### config.mk
export PLATFORM = asap7
export DESIGN_NAME = bp_resolve_queue
export DESIGN_NICKNAME = d
export VERILOG_FILES = /design/src/rtl/bp_resolve_queue.sv
export SDC_FILE = /design/constraint.sdc
export NUM_CORES = 1
export LEC_CHECK = 0
export BUFFER_PORTS_ARGS = -buffer_cell BUFx2_ASAP7_75t_R
export CAP_MARGIN = 30
export CORE_UTILIZATION = 45
export CORNER = BC
export CTS_BUF_LIST = BUFx2_ASAP7_75t_R
export CTS_CLUSTER_SIZE = 40
export DETAILED_ROUTE_END_ITERATION = 8
export GPL_ROUTABILITY_DRIVEN = 0
export PLACE_DENSITY = 0.67
export SLEW_MARGIN = 20
export SYNTH_ARGS = -nofsm -noshare
export SYNTH_HDL_FRONTEND = slang
export SYNTH_SLANG_ARGS = --single-unit
### constraint.sdc
# times in ps, capacitances in fF
create_clock -name clk -period 251 [get_ports clk]
set_input_delay 0 -clock clk [delete_from_list [all_inputs] [get_ports clk]]
set_output_delay 0 -clock clk [all_outputs]
set_load 10 [all_outputs]
### src/rtl/bp_resolve_queue.sv
// Branch-resolution queue: holds in-flight predictions in order, emits counter updates
// when outcomes arrive and squashes wrong-path entries. BP_RESOLVE_STATS_EN adds resolved/correct counters.
module bp_resolve_queue #(
  parameter int DEPTH  = 4,
  parameter int HIST_W = 4,
  parameter int CNT_W  = 32
) (
  input  logic                     clk,
  input  logic                     reset,
  input  logic                     pred_valid,
  output logic                     pred_ready,
  input  logic                     pred_taken,
  input  logic [HIST_W-1:0]        pred_hist,
  input  logic                     res_valid,
  output logic                     res_ready,
  input  logic                     res_taken,
  output logic                     upd_valid,
  output logic [HIST_W-1:0]        upd_index,
  output logic                     upd_taken,
  output logic                     upd_mispredict,
  output logic                     flush,
  output logic [$clog2(DEPTH):0]   occupancy,
  output logic [CNT_W-1:0]         mismatch
`ifdef BP_RESOLVE_STATS_EN
  ,
  output logic [CNT_W-1:0]         resolved,
  output logic [CNT_W-1:0]         correct
`endif
);

  localparam int PTR_W = $clog2(DEPTH);
  localparam int OCC_W = PTR_W + 1;

  typedef enum logic {
    ST_RUN   = 1'b0,
    ST_FLUSH = 1'b1
  } state_t;

  state_t              r_state;
  state_t              w_state_next;

  logic                r_mem_taken [DEPTH];
  logic [HIST_W-1:0]   r_mem_hist  [DEPTH];

  logic [PTR_W-1:0]    r_rptr;
  logic [PTR_W-1:0]    r_wptr;
  logic [OCC_W-1:0]    r_occ;

  logic                r_upd_valid;
  logic [HIST_W-1:0]   r_upd_index;
  logic                r_upd_taken;
  logic                r_upd_mispredict;
  logic [CNT_W-1:0]    r_mismatch;

  logic                w_pop;
  logic                w_push;
  logic                w_head_taken;
  logic [HIST_W-1:0]   w_head_hist;
  logic                w_mispredict;
  logic                w_squash;

  assign w_head_taken = r_mem_taken[r_rptr];
  assign w_head_hist  = r_mem_hist[r_rptr];
  assign w_mispredict = w_head_taken != res_taken;

  assign w_pop    = res_valid && res_ready;
  assign w_push   = pred_valid && pred_ready;
  assign w_squash = w_pop && w_mispredict;

  // NOTE: every output of a combinational block gets a default first, so no path leaves it unassigned and no latch is inferred.
  always_comb begin
    w_state_next = r_state;
    pred_ready   = 1'b0;
    res_ready    = 1'b0;
    flush        = 1'b0;
    case (r_state)
      ST_RUN: begin
        res_ready  = r_occ != '0;
        // A full queue still takes a prediction when the head retires in the same cycle.
        pred_ready = (r_occ < OCC_W'(DEPTH)) || (res_valid && (r_occ != '0));
        if (w_squash) w_state_next = ST_FLUSH;
      end
      ST_FLUSH: begin
        flush        = 1'b1;
        w_state_next = ST_RUN;
      end
      default: w_state_next = ST_RUN;
    endcase
  end

  // NOTE: clocked state uses non-blocking assignments so every register samples pre-edge values, independent of block order.
  always_ff @(posedge clk) begin
    if (reset) r_state <= ST_RUN;
    else       r_state <= w_state_next;
  end

  // NOTE: the storage array is deliberately not reset; occupancy and pointers alone decide which slots are meaningful.
  always_ff @(posedge clk) begin
    if (w_push) begin
      r_mem_taken[r_wptr] <= pred_taken;
      r_mem_hist[r_wptr]  <= pred_hist;
    end
  end

  always_ff @(posedge clk) begin
    if (reset) begin
      r_rptr           <= '0;
      r_wptr           <= '0;
      r_occ            <= '0;
      r_upd_valid      <= 1'b0;
      r_upd_index      <= '0;
      r_upd_taken      <= 1'b0;
      r_upd_mispredict <= 1'b0;
      r_mismatch       <= '0;
    end else begin
      r_upd_valid      <= w_pop;
      r_upd_mispredict <= w_squash;
      if (w_pop) begin
        r_upd_index <= w_head_hist;
        r_upd_taken <= res_taken;
      end

      if (w_squash) begin
        // Younger wrong-path entries and any same-cycle push are discarded.
        r_rptr <= r_rptr + 1'b1;
        r_wptr <= r_rptr + 1'b1;
        r_occ  <= '0;
        if (r_mismatch != '1) r_mismatch <= r_mismatch + 1'b1;
      end else begin
        r_rptr <= r_rptr + PTR_W'(w_pop);
        r_wptr <= r_wptr + PTR_W'(w_push);
        case ({w_push, w_pop})
          2'b10:   r_occ <= r_occ + 1'b1;
          2'b01:   r_occ <= r_occ - 1'b1;
          default: r_occ <= r_occ;
        endcase
      end
    end
  end

`ifdef BP_RESOLVE_STATS_EN
  logic [CNT_W-1:0] r_resolved;
  logic [CNT_W-1:0] r_correct;

  always_ff @(posedge clk) begin
    if (reset) begin
      r_resolved <= '0;
      r_correct  <= '0;
    end else if (w_pop) begin
      if (r_resolved != '1) r_resolved <= r_resolved + 1'b1;
      if (!w_mispredict && (r_correct != '1)) r_correct <= r_correct + 1'b1;
    end
  end

  assign resolved = r_resolved;
  assign correct  = r_correct;
`endif

  assign upd_valid      = r_upd_valid;
  assign upd_index      = r_upd_index;
  assign upd_taken      = r_upd_taken;
  assign upd_mispredict = r_upd_mispredict;
  assign occupancy      = r_occ;
  assign mismatch       = r_mismatch;

endmodule

### Yosys cells after proc, flatten, opt, wreduce, memory -nomap -nowiden

Memories as Yosys holds them, arrays and structs flattened. A register that Yosys moved wholly into a read port is not among the register bits.
Cells that the tools add are included.

* bits in writable memories: 20
* bits in registers: 43
* output and inout bits: 45
* memories: 2

Memories
* r_mem_hist: depth 4, bits a word 4, read ports 1, clocked after memory_dff 1, wr ports 1, RTL line 43 `logic [HIST_W-1:0] r_mem_hist [DEPTH];`
* r_mem_taken: depth 4, bits a word 1, read ports 1, clocked after memory_dff 1, wr ports 1, RTL line 42 `logic r_mem_taken [DEPTH];`

* $add $sub $neg: 6
* muxes and demuxes: 11
* equal/unequal tests: 4
* magnitude comparators: 1
* bitwise gates (word level): 1
* reduce and logical (&&, ||, !) cells: 9

Operators by type and width (count)
* $add 32x1->32 const B: 1
* $ne 32x32->1 const B: 1
* $mux 1: 6
* $mux 2: 3
* $pmux 3 s2: 1
* $add 2x1->2: 2
* $logic_and 1x1->1: 4
* $add 3x1->3 const B: 1
* $lt 3x3->1 const B: 1
* $reduce_bool 3->1: 1
* $sub 3x1->3 const B: 1
* $add 2x1->2 const B: 1
* $eq 2x1->1 const B: 1
* $eq 2x2->1 const B: 1
* $pmux 1 s2: 1
* $reduce_and 2->1: 1
* $reduce_bool 2->1: 1
* $reduce_or 2->1: 1
* $logic_or 1x1->1: 1
* $ne 1x1->1: 1
* $not 1->1: 1

### Logic depth before layout (Yosys ltp)

Gate-level depths: netlist of the first run.

* depth after elaboration: 7
* depth in mapped cells: 9

### Least setup slack after synthesis of the first run

Ideal clock, no wire load.

* kind: register to register
* from: register r_mismatch[0] (netlist: mismatch[0])
* to: register r_mismatch[27] (netlist: mismatch[27])
* path buffers: 1
* data arrival time: 214.7 ps
* setup slack: 21.0 ps
* stages on the path, launching flop included: 8
* cells stage by stage: DFFHQNx1 OR4x1 OR3x2 OR3x1 AND4x2 BUFx3 NAND2x1 AND3x1

* word-level cells in the longest chain between the ends: 2

RTL lines
* start: declaration: RTL line 53 `logic [CNT_W-1:0] r_mismatch;`
* start signal: assignment: RTL line 128 `if (r_mismatch != '1) r_mismatch <= r_mismatch + 1'b1;`
* parallel branches: the longest is 2 deep, another holds $add 32x1->32

Several ways; the timed one is not identified.
A chain may end at the register's enable or synchronous reset.

==> run summary, run 1 <==
Final max-slew violation count = 0
Kind of capture point of the worst setup path = register
Largest driver fanout on the critical path = 14
Core Util, Final = 55.9%
Site Rows = 37
Post-synthesis net count = 387
Vias per cell = 6.43
Count of TritonRoute iterations in the first routing pass = 2
Data arrival time at the worst-slack endpoint = 274 ps
Number of port buffers = 54
Worst min path class = in -> reg
Max-cap viol count = 0
Leftover overflow at the end of global routing = 0
Synth area leader = DFFHQNx1
CTS root buffer = BUFx2
Final number of hold-violating endpoints = 0
Post-detailed-route wirelength per cell = 1.62 um
Clock skew after layout = 4.39 ps
Max rail drop VDD = 0.00928 V
Fraction of the cycle the final worst path needs = 95.4%
Starting utilization of the core area = 46.5%
TritonCTS sink count = 67
Final period demand of the worst path = 239 ps
Syn_area_per_cell = 0.126 um2
HPWL after DPL = 634 um
Placeable Area = 102 um2
Routed WL = 896 um
Max Root-Sink Buffers = 2
Die X-Extent = 12.3 um
Clock network latency to the later pin of the worst-skew pair = 47 ps
Total track usage = 7.42%
Power density over the cells = 25000 mW/mm2
Count of antenna-violating nets left after detailed routing = 0
Worst setup path class = reg -> reg
Least-Margin Pin Slew = 73.6 ps
CTS tree = built
Largest incremental delay on the critical path = 58 ps
Filler cell count in the final layout = 563
Data required time at the worst endpoint = 285 ps
Clock transition at the registers of the reported paths = 26 ps
Finish-stage setup viols = 0
Remaining design rule violation count = 0
Final #Nets = 483
Result of the run = finished clean
Share of final-layout standard cells stronger than drive strength 1 = 38.7%
CP cell instances = NAND2x1 -> OA211x2 -> OA21x2 -> OR4x1 -> BUFx3 -> OR4x1 -> AOI221x1
Via count of the first global-routing pass = 3239
Distinct cells, synth = 31
Maximum clock frequency = 4.18 GHz
Startpoint types = register
Yosys warning total = 1
RSZ-0062 raised after global routing = no
CTS Buf Count = 9
Slowest stage cell on the critical path = DFFHQNx1
Netlist Area Pre-Place = 47.6 um2
Floorplan die area = 151 um2
CP most frequent cell = OR4x1
Layout-stage area growth over the synthesis result = 20.3%
I/O pins = 55
Htree depth = 3
Final setup TNS = 0 ps
Number of antenna cells inserted = 0
Sequential-to-total area share from yosys stat = 41.0%
LEAKAGE = 35.8 nW
Normalized max-slew margin = 77.0%
Largest net degree at the start of global routing = 24
Routed vias = 3551
First-pass GRT wire length = 1450 um
Proportion of netlist area held by the largest area contributor = 41.0%
Synthesized netlist cell count = 377
Die H = 12.3 um
Starting DRC count in detailed routing = 90
Register bit count reported by yosys = 67
Largest cells by area after synthesis = DFFHQNx1 41%, NOR2x1 6.4%, OA211x2 6.1%
==> report_power, final <==
part           switching, mW  internal, mW  total, mW
Clock                  0.150        0.0675      0.218
Combinational          0.306         0.275      0.581
Sequential            0.0679         0.565      0.633
Total                  0.525         0.907       1.43
==> placed cells by master (no fill, tap or decap), types with 2 or more instances in the layout <==
master	count
BUFx2	92
DFFHQNx1	67
INVx1	61
NOR2x1	35
AO21x1	30
OA211x2	25
BUFx3	23
OR3x1	21
AND3x1	20
NAND2x1	13
OA21x2	12
OR4x1	11
OAI21x1	10
OR2x2	8
XNOR2x2	7
AOI211x1	7
AND2x2	6
INVx2	4
OR5x1	4
NOR3x1	3
AND4x1	3
AOI21x1	3
NAND3x1	2
AO31x2	2
AOI221x1	2
==> metal layers <==
layer / global-route usage (%) / part of all wire [%] / wire length, um / up-vias
M4: 2.98 / 9.0 / 81 / 38
M5: 2.61 / 3.1 / 28 / 0
M7: 0 / 0 / 0 / -
M3: 13.6 / 45 / 407 / 169
M6: 0 / 0 / 0 / 0
M2: 17.4 / 42 / 378 / 1879
M1: - / - / - / 1465
==> cell type report <==
cell class | instances | area [um2] | area share, %
Clock buffer | 11 | 0.802 | 1.40
Clock inverter | 5 | 0.365 | 0.636
Inverter | 62 | 2.73 | 4.76
Multi-Input combinational cell | 228 | 23.7 | 41.3
Sequential cell | 67 | 19.5 | 34.1
Tap cell | 74 | 2.16 | 3.76
Timing Repair Buffer | 105 | 8.06 | 14.1
==> critical path: cells and delay by family (launching register included) <==
kind | cells | cell delay [ps]
DFF | 1 | 58
and+or+nand+nor | 3 | 75
AOI/OAI and AO/OA | 3 | 65
buffers and inverters | 1 | 27
==> stage by stage <==
stage	std cells	area [um2]	setup WS, ps	hold WS (ps)	power (mW)
4_1_cts	552	57.3	11.6	2.14	1.44
2_1_floorplan	377	47.6	21.0	3.58	1.13
5_1_grt	552	57.3	5.92	1.39	1.48
6_report	552	57.3	11.5	3.81	1.43
3_5_place_dp	509	54.2	14.3	19.5	1.20
3_3_place_gp	509	54.2	18.4	19.4	1.20
==> kinds of logic (layout without fill, tap and decap cells) <==
group	after synthesis	after routing	synth area share [%]
AOI/OAI and AO/OA	92	92	22.1
xor gates and xnor gates	7	7	2.36
buffers and inverters	82	183	9.33
DFF	67	67	41.0
and+or+nand+nor	129	129	25.2
==> final timing paths <==
kind | startpoint | end | slack (ps) | depth (start not counted)
min reg2reg | mismatch[17] | mismatch[17] | 45 | 1
max | r_rptr[1] | mismatch[10] | 12 | 7
max reg2reg | r_rptr[1] | mismatch[10] | 12 | 7
min | pred_hist[0] | r_mem_hist[0][0] | 4 | 5
==> cell usage after synthesis <==
master / number
OR5x1: 4
OAI21x1: 10
NAND3x1: 2
BUFx2: 14
AO31x2: 2
OA211x2: 25
OR2x2: 8
BUFx3: 2
OR4x1: 11
AND3x2: 1
NOR3x1: 3
BUFx6f: 2
AND3x1: 20
AOI221x1: 2
NOR2x1: 35
NAND2x1: 13
AOI211x1: 7
OA21x2: 12
INVx2: 1
OR3x2: 1
AO22x1: 1
DFFHQNx1: 67
AND2x2: 6
AND4x2: 1
BUFx4f: 2
OR3x1: 21
XNOR2x2: 7
AND4x1: 3
INVx1: 61
AO21x1: 30
AOI21x1: 3
==> flip-flops by register name, summed over array words and instances, names as in the netlist <==
name,flops
mismatch,32
occupancy,3
r_mem_hist,16
r_mem_taken,4
r_rptr,2
r_state,1
r_wptr,2
upd_index,4
upd_mispredict,1
upd_taken,1
upd_valid,1
==> timing repair <==
item / 4_1_cts / 5_1_grt
endpoints found under the hold margin: 36 / 0
gates resized for setup: 0 / 0
setup buffers: 0 / 0
endpoints found under the setup margin: 0 / 0
hold buffers: 27 / 0
No activity file was read; power rests on OpenSTA's default activity.
==> run 2, diff against run 1 <==
--- a/config.mk
+++ b/config.mk
@@ -5,15 +5,15 @@
 export SDC_FILE = /design/constraint.sdc
 export NUM_CORES = 1
 export LEC_CHECK = 0
+export ABC_AREA = 1
 export BUFFER_PORTS_ARGS = -buffer_cell BUFx2_ASAP7_75t_R
-export CAP_MARGIN = 30
-export CORE_UTILIZATION = 45
+export CAP_MARGIN = 0
+export CORE_UTILIZATION = 42
 export CORNER = BC
 export CTS_BUF_LIST = BUFx2_ASAP7_75t_R
 export CTS_CLUSTER_SIZE = 40
 export DETAILED_ROUTE_END_ITERATION = 8
 export GPL_ROUTABILITY_DRIVEN = 0
-export PLACE_DENSITY = 0.67
 export SLEW_MARGIN = 20
 export SYNTH_ARGS = -nofsm -noshare
 export SYNTH_HDL_FRONTEND = slang
==> run 2 against run 1 <==
Cell count grew 26%. Global-route usage about the same. Routed wire length rose by 26%. Worst setup slack better by 3.7 ps. Non-clock buffer count shrank 9. Clock-buffer cell count shrank 2. Final area increased by 24%. Combinational power increased by 28%. Largest cell class unchanged. Highest routed layer unchanged.
==> run summary, run 2 <==
Result of the run = finished clean
Most frequent cell after synthesis = NAND2x1
Syn_area_per_cell = 0.120 um2
Clock skew after layout = 3.72 ps
Fraction of the cycle the final worst path needs = 93.9%
Die X-Extent = 14.1 um
Most used cells in the layout excluding fill and tap cells = 106 x NAND2x1, 95 x BUFx2, 88 x NOR2x1, 67 x DFFHQNx1, 65 x INVx1
I/O pins = 55
CTS root buffer = BUFx2
Crit Reg-Reg Endpoint = mismatch[31]
Vias per cell = 5.97
Via count of the first global-routing pass = 4101
Synthesized netlist cell count = 514
Clk pwr share = 14.6%
Ys async rst share = 0%
Post-synthesis net count = 524
Max-cap viol count = 0
Number of antenna cells inserted = 0
Netlist Area Pre-Place = 61.7 um2
Distinct cells, synth = 25
Site Rows = 44
Routed vias = 4158
First-pass GRT wire length = 1880 um
Number of placed instances with taps included = 648
Final #Nets = 613
Worst hold slack after final layout = 1.31 ps
Data arrival time at the worst-slack endpoint = 272 ps
Total track usage = 7.46%
Data required time at the worst endpoint = 287 ps
RSZ-0062 raised after global routing = no
Power spent charging and discharging nets = 707 uW
HPWL after DPL = 863 um
LEAKAGE = 41.9 nW
Switching share of power = 42.8%
Worst setup path class = reg -> reg
Hold Path Origin = reset
Die H = 14.1 um
Startpoint types = register
Fin cells = 696
Synth area leader = DFFHQNx1
Final period demand of the worst path = 236 ps
Count of antenna-violating nets left after detailed routing = 0
CTS tree = built
Starting DRC count in detailed routing = 92
Most used flip-flop cell after synthesis = DFFHQNx1
Htree depth = 3
Remaining design rule violation count = 0
Leftover overflow at the end of global routing = 0
Starting utilization of the core area = 43.0%
Startpoint of the lowest-slack register-to-register path = mismatch[0]
Final number of hold-violating endpoints = 0
Least-Margin Pin Slew = 144 ps
Combinational cell fraction of total power = 45.0%
Register bit count reported by yosys = 67
Normalized max-slew margin = 54.9%
Number of port buffers = 54
Power density over the cells = 23300 mW/mm2
Placeable Area = 144 um2
Most common library cell in the layout ignoring fill and taps = NAND2x1
Routed WL = 1130 um
Sequential-to-total area share from yosys stat = 31.6%
Proportion of netlist area held by the largest area contributor = 31.6%
Kind of capture point of the worst setup path = register
Placed standard-cell area = 67.2 um2
Layout-stage area growth over the synthesis result = 15.0%
Maximum clock frequency = 4.24 GHz
Depth of the worst register-to-register path = 9
Finish-stage setup viols = 0
WHS Endpoint = mismatch[3]
Worst min path class = in -> reg
Combined area of the multi-input logic cells = 36.8 um2
Final worst setup slack = 15.2 ps
Setup Slack @ Placement = 21.0 ps
Max rail drop VDD = 0.00566 V
Post-detailed-route wirelength per cell = 1.63 um
Core Util, Final = 49.4%
Internal Dissipation = 944 uW
Layout Cell Area excl Fill = 71.0 um2
CTS Buf Count = 9
TritonCTS sink count = 67
Final max-slew violation count = 0
Share of final-layout standard cells stronger than drive strength 1 = 29.9%
Count of instances resized after the clock tree is built = 0
Yosys warning total = 1
Sequential standard cell area = 19.5 um2
Filler cell count in the final layout = 797
Depth of the worst hold-timing path = 4
Max Root-Sink Buffers = 2
Largest net degree at the start of global routing = 33
Clock network latency to the later pin of the worst-skew pair = 49 ps
Top post-synthesis cells by count = 106 x NAND2x1, 88 x NOR2x1, 67 x DFFHQNx1, 65 x INVx1, 41 x AOI21x1
Final setup TNS = 0 ps
Floorplan die area = 199 um2
Count of TritonRoute iterations in the first routing pass = 3
Largest driver fanout on the critical path = 32
Largest cells by area after synthesis = DFFHQNx1 32%, NAND2x1 15%, NOR2x1 12%
PnR Total Power = 1.65 mW
Max FFs per register = 32
Clock transition at the registers of the reported paths = 28 ps
Worst-case register-to-register setup slack = 15 ps
Sequential share of power = 40.4%
==> run 2: cell count changes after synthesis, sizes merged, moves of 6 or more <==
cell / change
AO21: -10
INV: +11
AOI211: -6
AOI21: +38
OAI21: +8
OR4: -11
OR3: -22
XNOR2: -7
XOR2: +25
OR2: -8
NOR2: +67
NAND2: +99
AND3: -14
OA211: -25
==> run 2: power by group through the flow <==
stage          combinational, mW  clock [mW]  sequential, mW
2_1_floorplan              0.663           0           0.669
3_3_place_gp               0.712           0           0.684
3_5_place_dp               0.717           0           0.683
4_1_cts                    0.747       0.247           0.667
5_1_grt                    0.775       0.260           0.673
6_report                   0.743       0.242           0.667
==> run 2: cell type report <==
| class | count | share of cell area, % |
|---|---|---|
| repair buffers | 96 | 10.3 |
| clock buffers | 9 | 0.924 |
| multi-input cells | 356 | 51.8 |
| well taps | 88 | 3.61 |
| inverters | 73 | 4.68 |
| clock inverters | 7 | 1.17 |
| flip-flops and latches | 67 | 27.5 |
==> run 2: how the worst max path moves through the flow <==
stage / start / to / slack (ps) / depth (start not counted)
2_1_floorplan: occupancy[2] / mismatch[9] / 20 / 9
3_3_place_gp: r_rptr[1] / mismatch[17] / 22 / 10
3_5_place_dp: mismatch[0] / mismatch[25] / 21 / 9
4_1_cts: mismatch[0] / mismatch[13] / 18 / 9
5_1_grt: mismatch[0] / mismatch[6] / 8 / 9
6_report: mismatch[0] / mismatch[31] / 15 / 9
==> run 2: kinds of logic (layout without fill, tap and decap cells) <==
family                 after synthesis  after routing  synth area share (%)
buffers and inverters               91            185                  8.81
flip-flops                          67             67                  31.6
XOR/XNOR                            25             25                  6.49
AO/OA/AOI/OAI                      100            100                  17.8
AND/OR/NAND/NOR                    231            231                  35.3
==> run 2: critical path, cell delays in order (launching register included) <==
cell,delay (ps)
DFFHQNx1,56
NOR2x2,21
NAND2x2,22
NOR2x2,23
NAND2x2,18
NOR2x2,14
NOR2x2,9
BUFx6f,27
NAND2x1,12
AOI21x1,10
==> run 2: per-layer routing <==
layer  global-route usage [%]  wire length (um)  vias up
M3                       14.3               527      159
M6                          0                 0        0
M1                          -                 -     1759
M5                       2.66                36        0
M4                       2.71                83       39
M7                          0                 0        -
M2                       16.7               483     2201
==> run 2: repair_timing <==
| item | in CTS | in global routing |
|---|---|---|
| hold endpoints to repair | 51 | 0 |
| setup buffers | 0 | 0 |
| hold buffers | 32 | 0 |
==> run 3, diff against run 2 <==
--- a/config.mk
+++ b/config.mk
@@ -8,7 +8,7 @@
 export ABC_AREA = 1
 export BUFFER_PORTS_ARGS = -buffer_cell BUFx2_ASAP7_75t_R
 export CAP_MARGIN = 0
-export CORE_UTILIZATION = 42
+export CORE_UTILIZATION = 35
 export CORNER = BC
 export CTS_BUF_LIST = BUFx2_ASAP7_75t_R
 export CTS_CLUSTER_SIZE = 40
==> run 3 against run 2 <==
Register-to-register slack improved by 4 ps. Power is 0.95% higher. Largest cell class unchanged. Worst setup slack improved by 4.0 ps. First-iteration DRC count fell by 48%. Global-route usage fell by 0.97 points. Maximum frequency up 1.7%. Clock skew grew 0.99 ps. Critical path depth unchanged. Cell count up 2.9%. Final area increased by 1.4%.
==> run summary, run 3 (synthesized netlist as in run 2, its figures left out) <==
Remaining design rule violation count = 0
Count of TritonRoute iterations in the first routing pass = 3
CP delay by family, top = flip-flops
Core Util, Final = 42.0%
Data required time at the worst endpoint = 287 ps
Data arrival time at the worst-slack endpoint = 268 ps
CP most frequent cell = AOI21x1
CTS tree = built
Least-Margin Pin Slew = 96.0 ps
CTS root buffer = BUFx2
Max-cap viol count = 0
Startpoint of the lowest-slack register-to-register path = r_rptr[1]
I/O pins = 55
Clock transition at the registers of the reported paths = 31 ps
Routed vias = 4181
Worst min path class = in -> reg
First-pass GRT wire length = 1930 um
Most used cells in the layout excluding fill and tap cells = 106 x NAND2x1, 99 x BUFx2, 88 x NOR2x1, 67 x DFFHQNx1, 65 x INVx1
Site Rows = 48
Startpoint types = register
Number of antenna cells inserted = 0
Normalized max-slew margin = 70.0%
Fraction of the cycle the final worst path needs = 92.3%
Launching element of the worst setup path = r_rptr[1]
Kind of capture point of the worst setup path = register
CTS Buf Count = 9
RSZ-0062 raised after global routing = no
Depth of the worst hold-timing path = 6
Most common library cell in the layout ignoring fill and taps = NAND2x1
Die H = 15.3 um
Result of the run = finished clean
Final period demand of the worst path = 232 ps
CTS Hold Buffers Added = 34
Max rail drop VDD = 0.00485 V
Die X-Extent = 15.3 um
Final max-slew violation count = 0
Final number of hold-violating endpoints = 0
Largest net degree at the start of global routing = 25
Starting DRC count in detailed routing = 48
Post-detailed-route wirelength per cell = 1.63 um
WHS Endpoint = r_state
Share of final-layout standard cells stronger than drive strength 1 = 31.3%
Placed standard-cell area = 68.1 um2
Depth of the worst register-to-register path = 9
Post-CTS setup-driven buffer insertion count = 0
Layout Cell Area excl Fill = 72.0 um2
Final #Nets = 625
Largest driver fanout on the critical path = 11
Starting utilization of the core area = 36.0%
Worst setup path class = reg -> reg
Total track usage = 6.49%
Maximum clock frequency = 4.31 GHz
TritonCTS sink count = 67
Largest incremental delay on the critical path = 69 ps
Finish-stage setup viols = 0
Routed WL = 1170 um
Worst-case register-to-register setup slack = 19 ps
Final setup TNS = 0 ps
Count of antenna-violating nets left after detailed routing = 0
Count of instances resized after the clock tree is built = 0
Vias per cell = 5.84
Layout-stage area growth over the synthesis result = 16.6%
Max FFs per register = 32
Leftover overflow at the end of global routing = 0
CP cell instances = NOR2x1 -> INVx1 -> AOI21x1 -> OAI21x1 -> AOI21x1 -> NAND2x2 -> BUFx3 -> NAND2x1 -> AOI21x1
LEAKAGE = 43.0 nW
Htree depth = 3
Slowest stage cell on the critical path = DFFHQNx1
Hold Path Origin = res_taken
Number of cells on the critical path = 9
HPWL after DPL = 896 um
Worst path bufs/invs = 2
Max Root-Sink Buffers = 2
Placeable Area = 171 um2
Crit Reg-Reg Endpoint = mismatch[0]
Clock network latency to the later pin of the worst-skew pair = 49 ps
Number of port buffers = 54
Via count of the first global-routing pass = 4140
Floorplan die area = 234 um2
Power density over the cells = 23200 mW/mm2
Clock skew after layout = 4.70 ps
-- run 3: cell types whose count changed in the layout (fill, tap and decap cells not counted) --
cell	delta
BUFx6f	-1
CKINVDCx5p33	-1
BUFx3	+9
BUFx2	+4
INVx2	-1
INVx3	-1
INVx4	+2
INVx5	+1
-- run 3: worst max path at each step --
stage,end,slack [ps]
after floorplan,mismatch[9],20
after global placement,mismatch[5],22
after detailed placement,mismatch[5],22
after CTS,mismatch[0],18
after global routing,mismatch[28],10
final,mismatch[0],19
-- run 3: cell type report --
class / instances / area [um2]
well taps: 96 / 2.80
multi-input cells: 356 / 36.8
clock buffers: 9 / 0.656
repair buffers: 108 / 8.25
clock inverters: 7 / 0.656
fillers: 873 / 99.5
inverters: 73 / 3.32
flip-flops and latches: 67 / 19.5
-- run 3: metal layers --
layer	vias up	wire (um)	GRT usage, %
M1	1783	-	-
M6	0	0	0
M4	35	79	2.47
M3	127	582	13.3
M2	2236	476	13.9
M5	0	30	1.86
M7	-	0	0
-- run 3: worst reg2reg max path, stage by stage (launching register included) --
cell and delay [ps]:
DFFHQNx1 69, NOR2x1 26, INVx1 13, AOI21x1 9, OAI21x1 12, AOI21x1 13
NAND2x2 30, BUFx3 28, NAND2x1 10, AOI21x1 9
-- run 3: per-stage QoR --
step | power (mW) | hold slack (ps) | setup WS (ps) | std cells
detailed placement | 1.41 | 19.5 | 21.5 | 664
floorplan | 1.33 | 3.58 | 19.7 | 514
global placement | 1.40 | 19.4 | 22.2 | 664
global route | 1.73 | 3.15 | 9.79 | 716
CTS | 1.68 | 0.504 | 18.1 | 714
finish | 1.67 | 6.83 | 19.2 | 716
-- run 3: power by group --
group / switching (mW) / leakage [nW] / total [mW] / internal, mW
Clock: 0.177 / 0.897 / 0.246 / 0.0694
Combinational: 0.448 / 31.4 / 0.756 / 0.308
Sequential: 0.0883 / 10.8 / 0.665 / 0.576
Total: 0.713 / 43.0 / 1.67 / 0.954
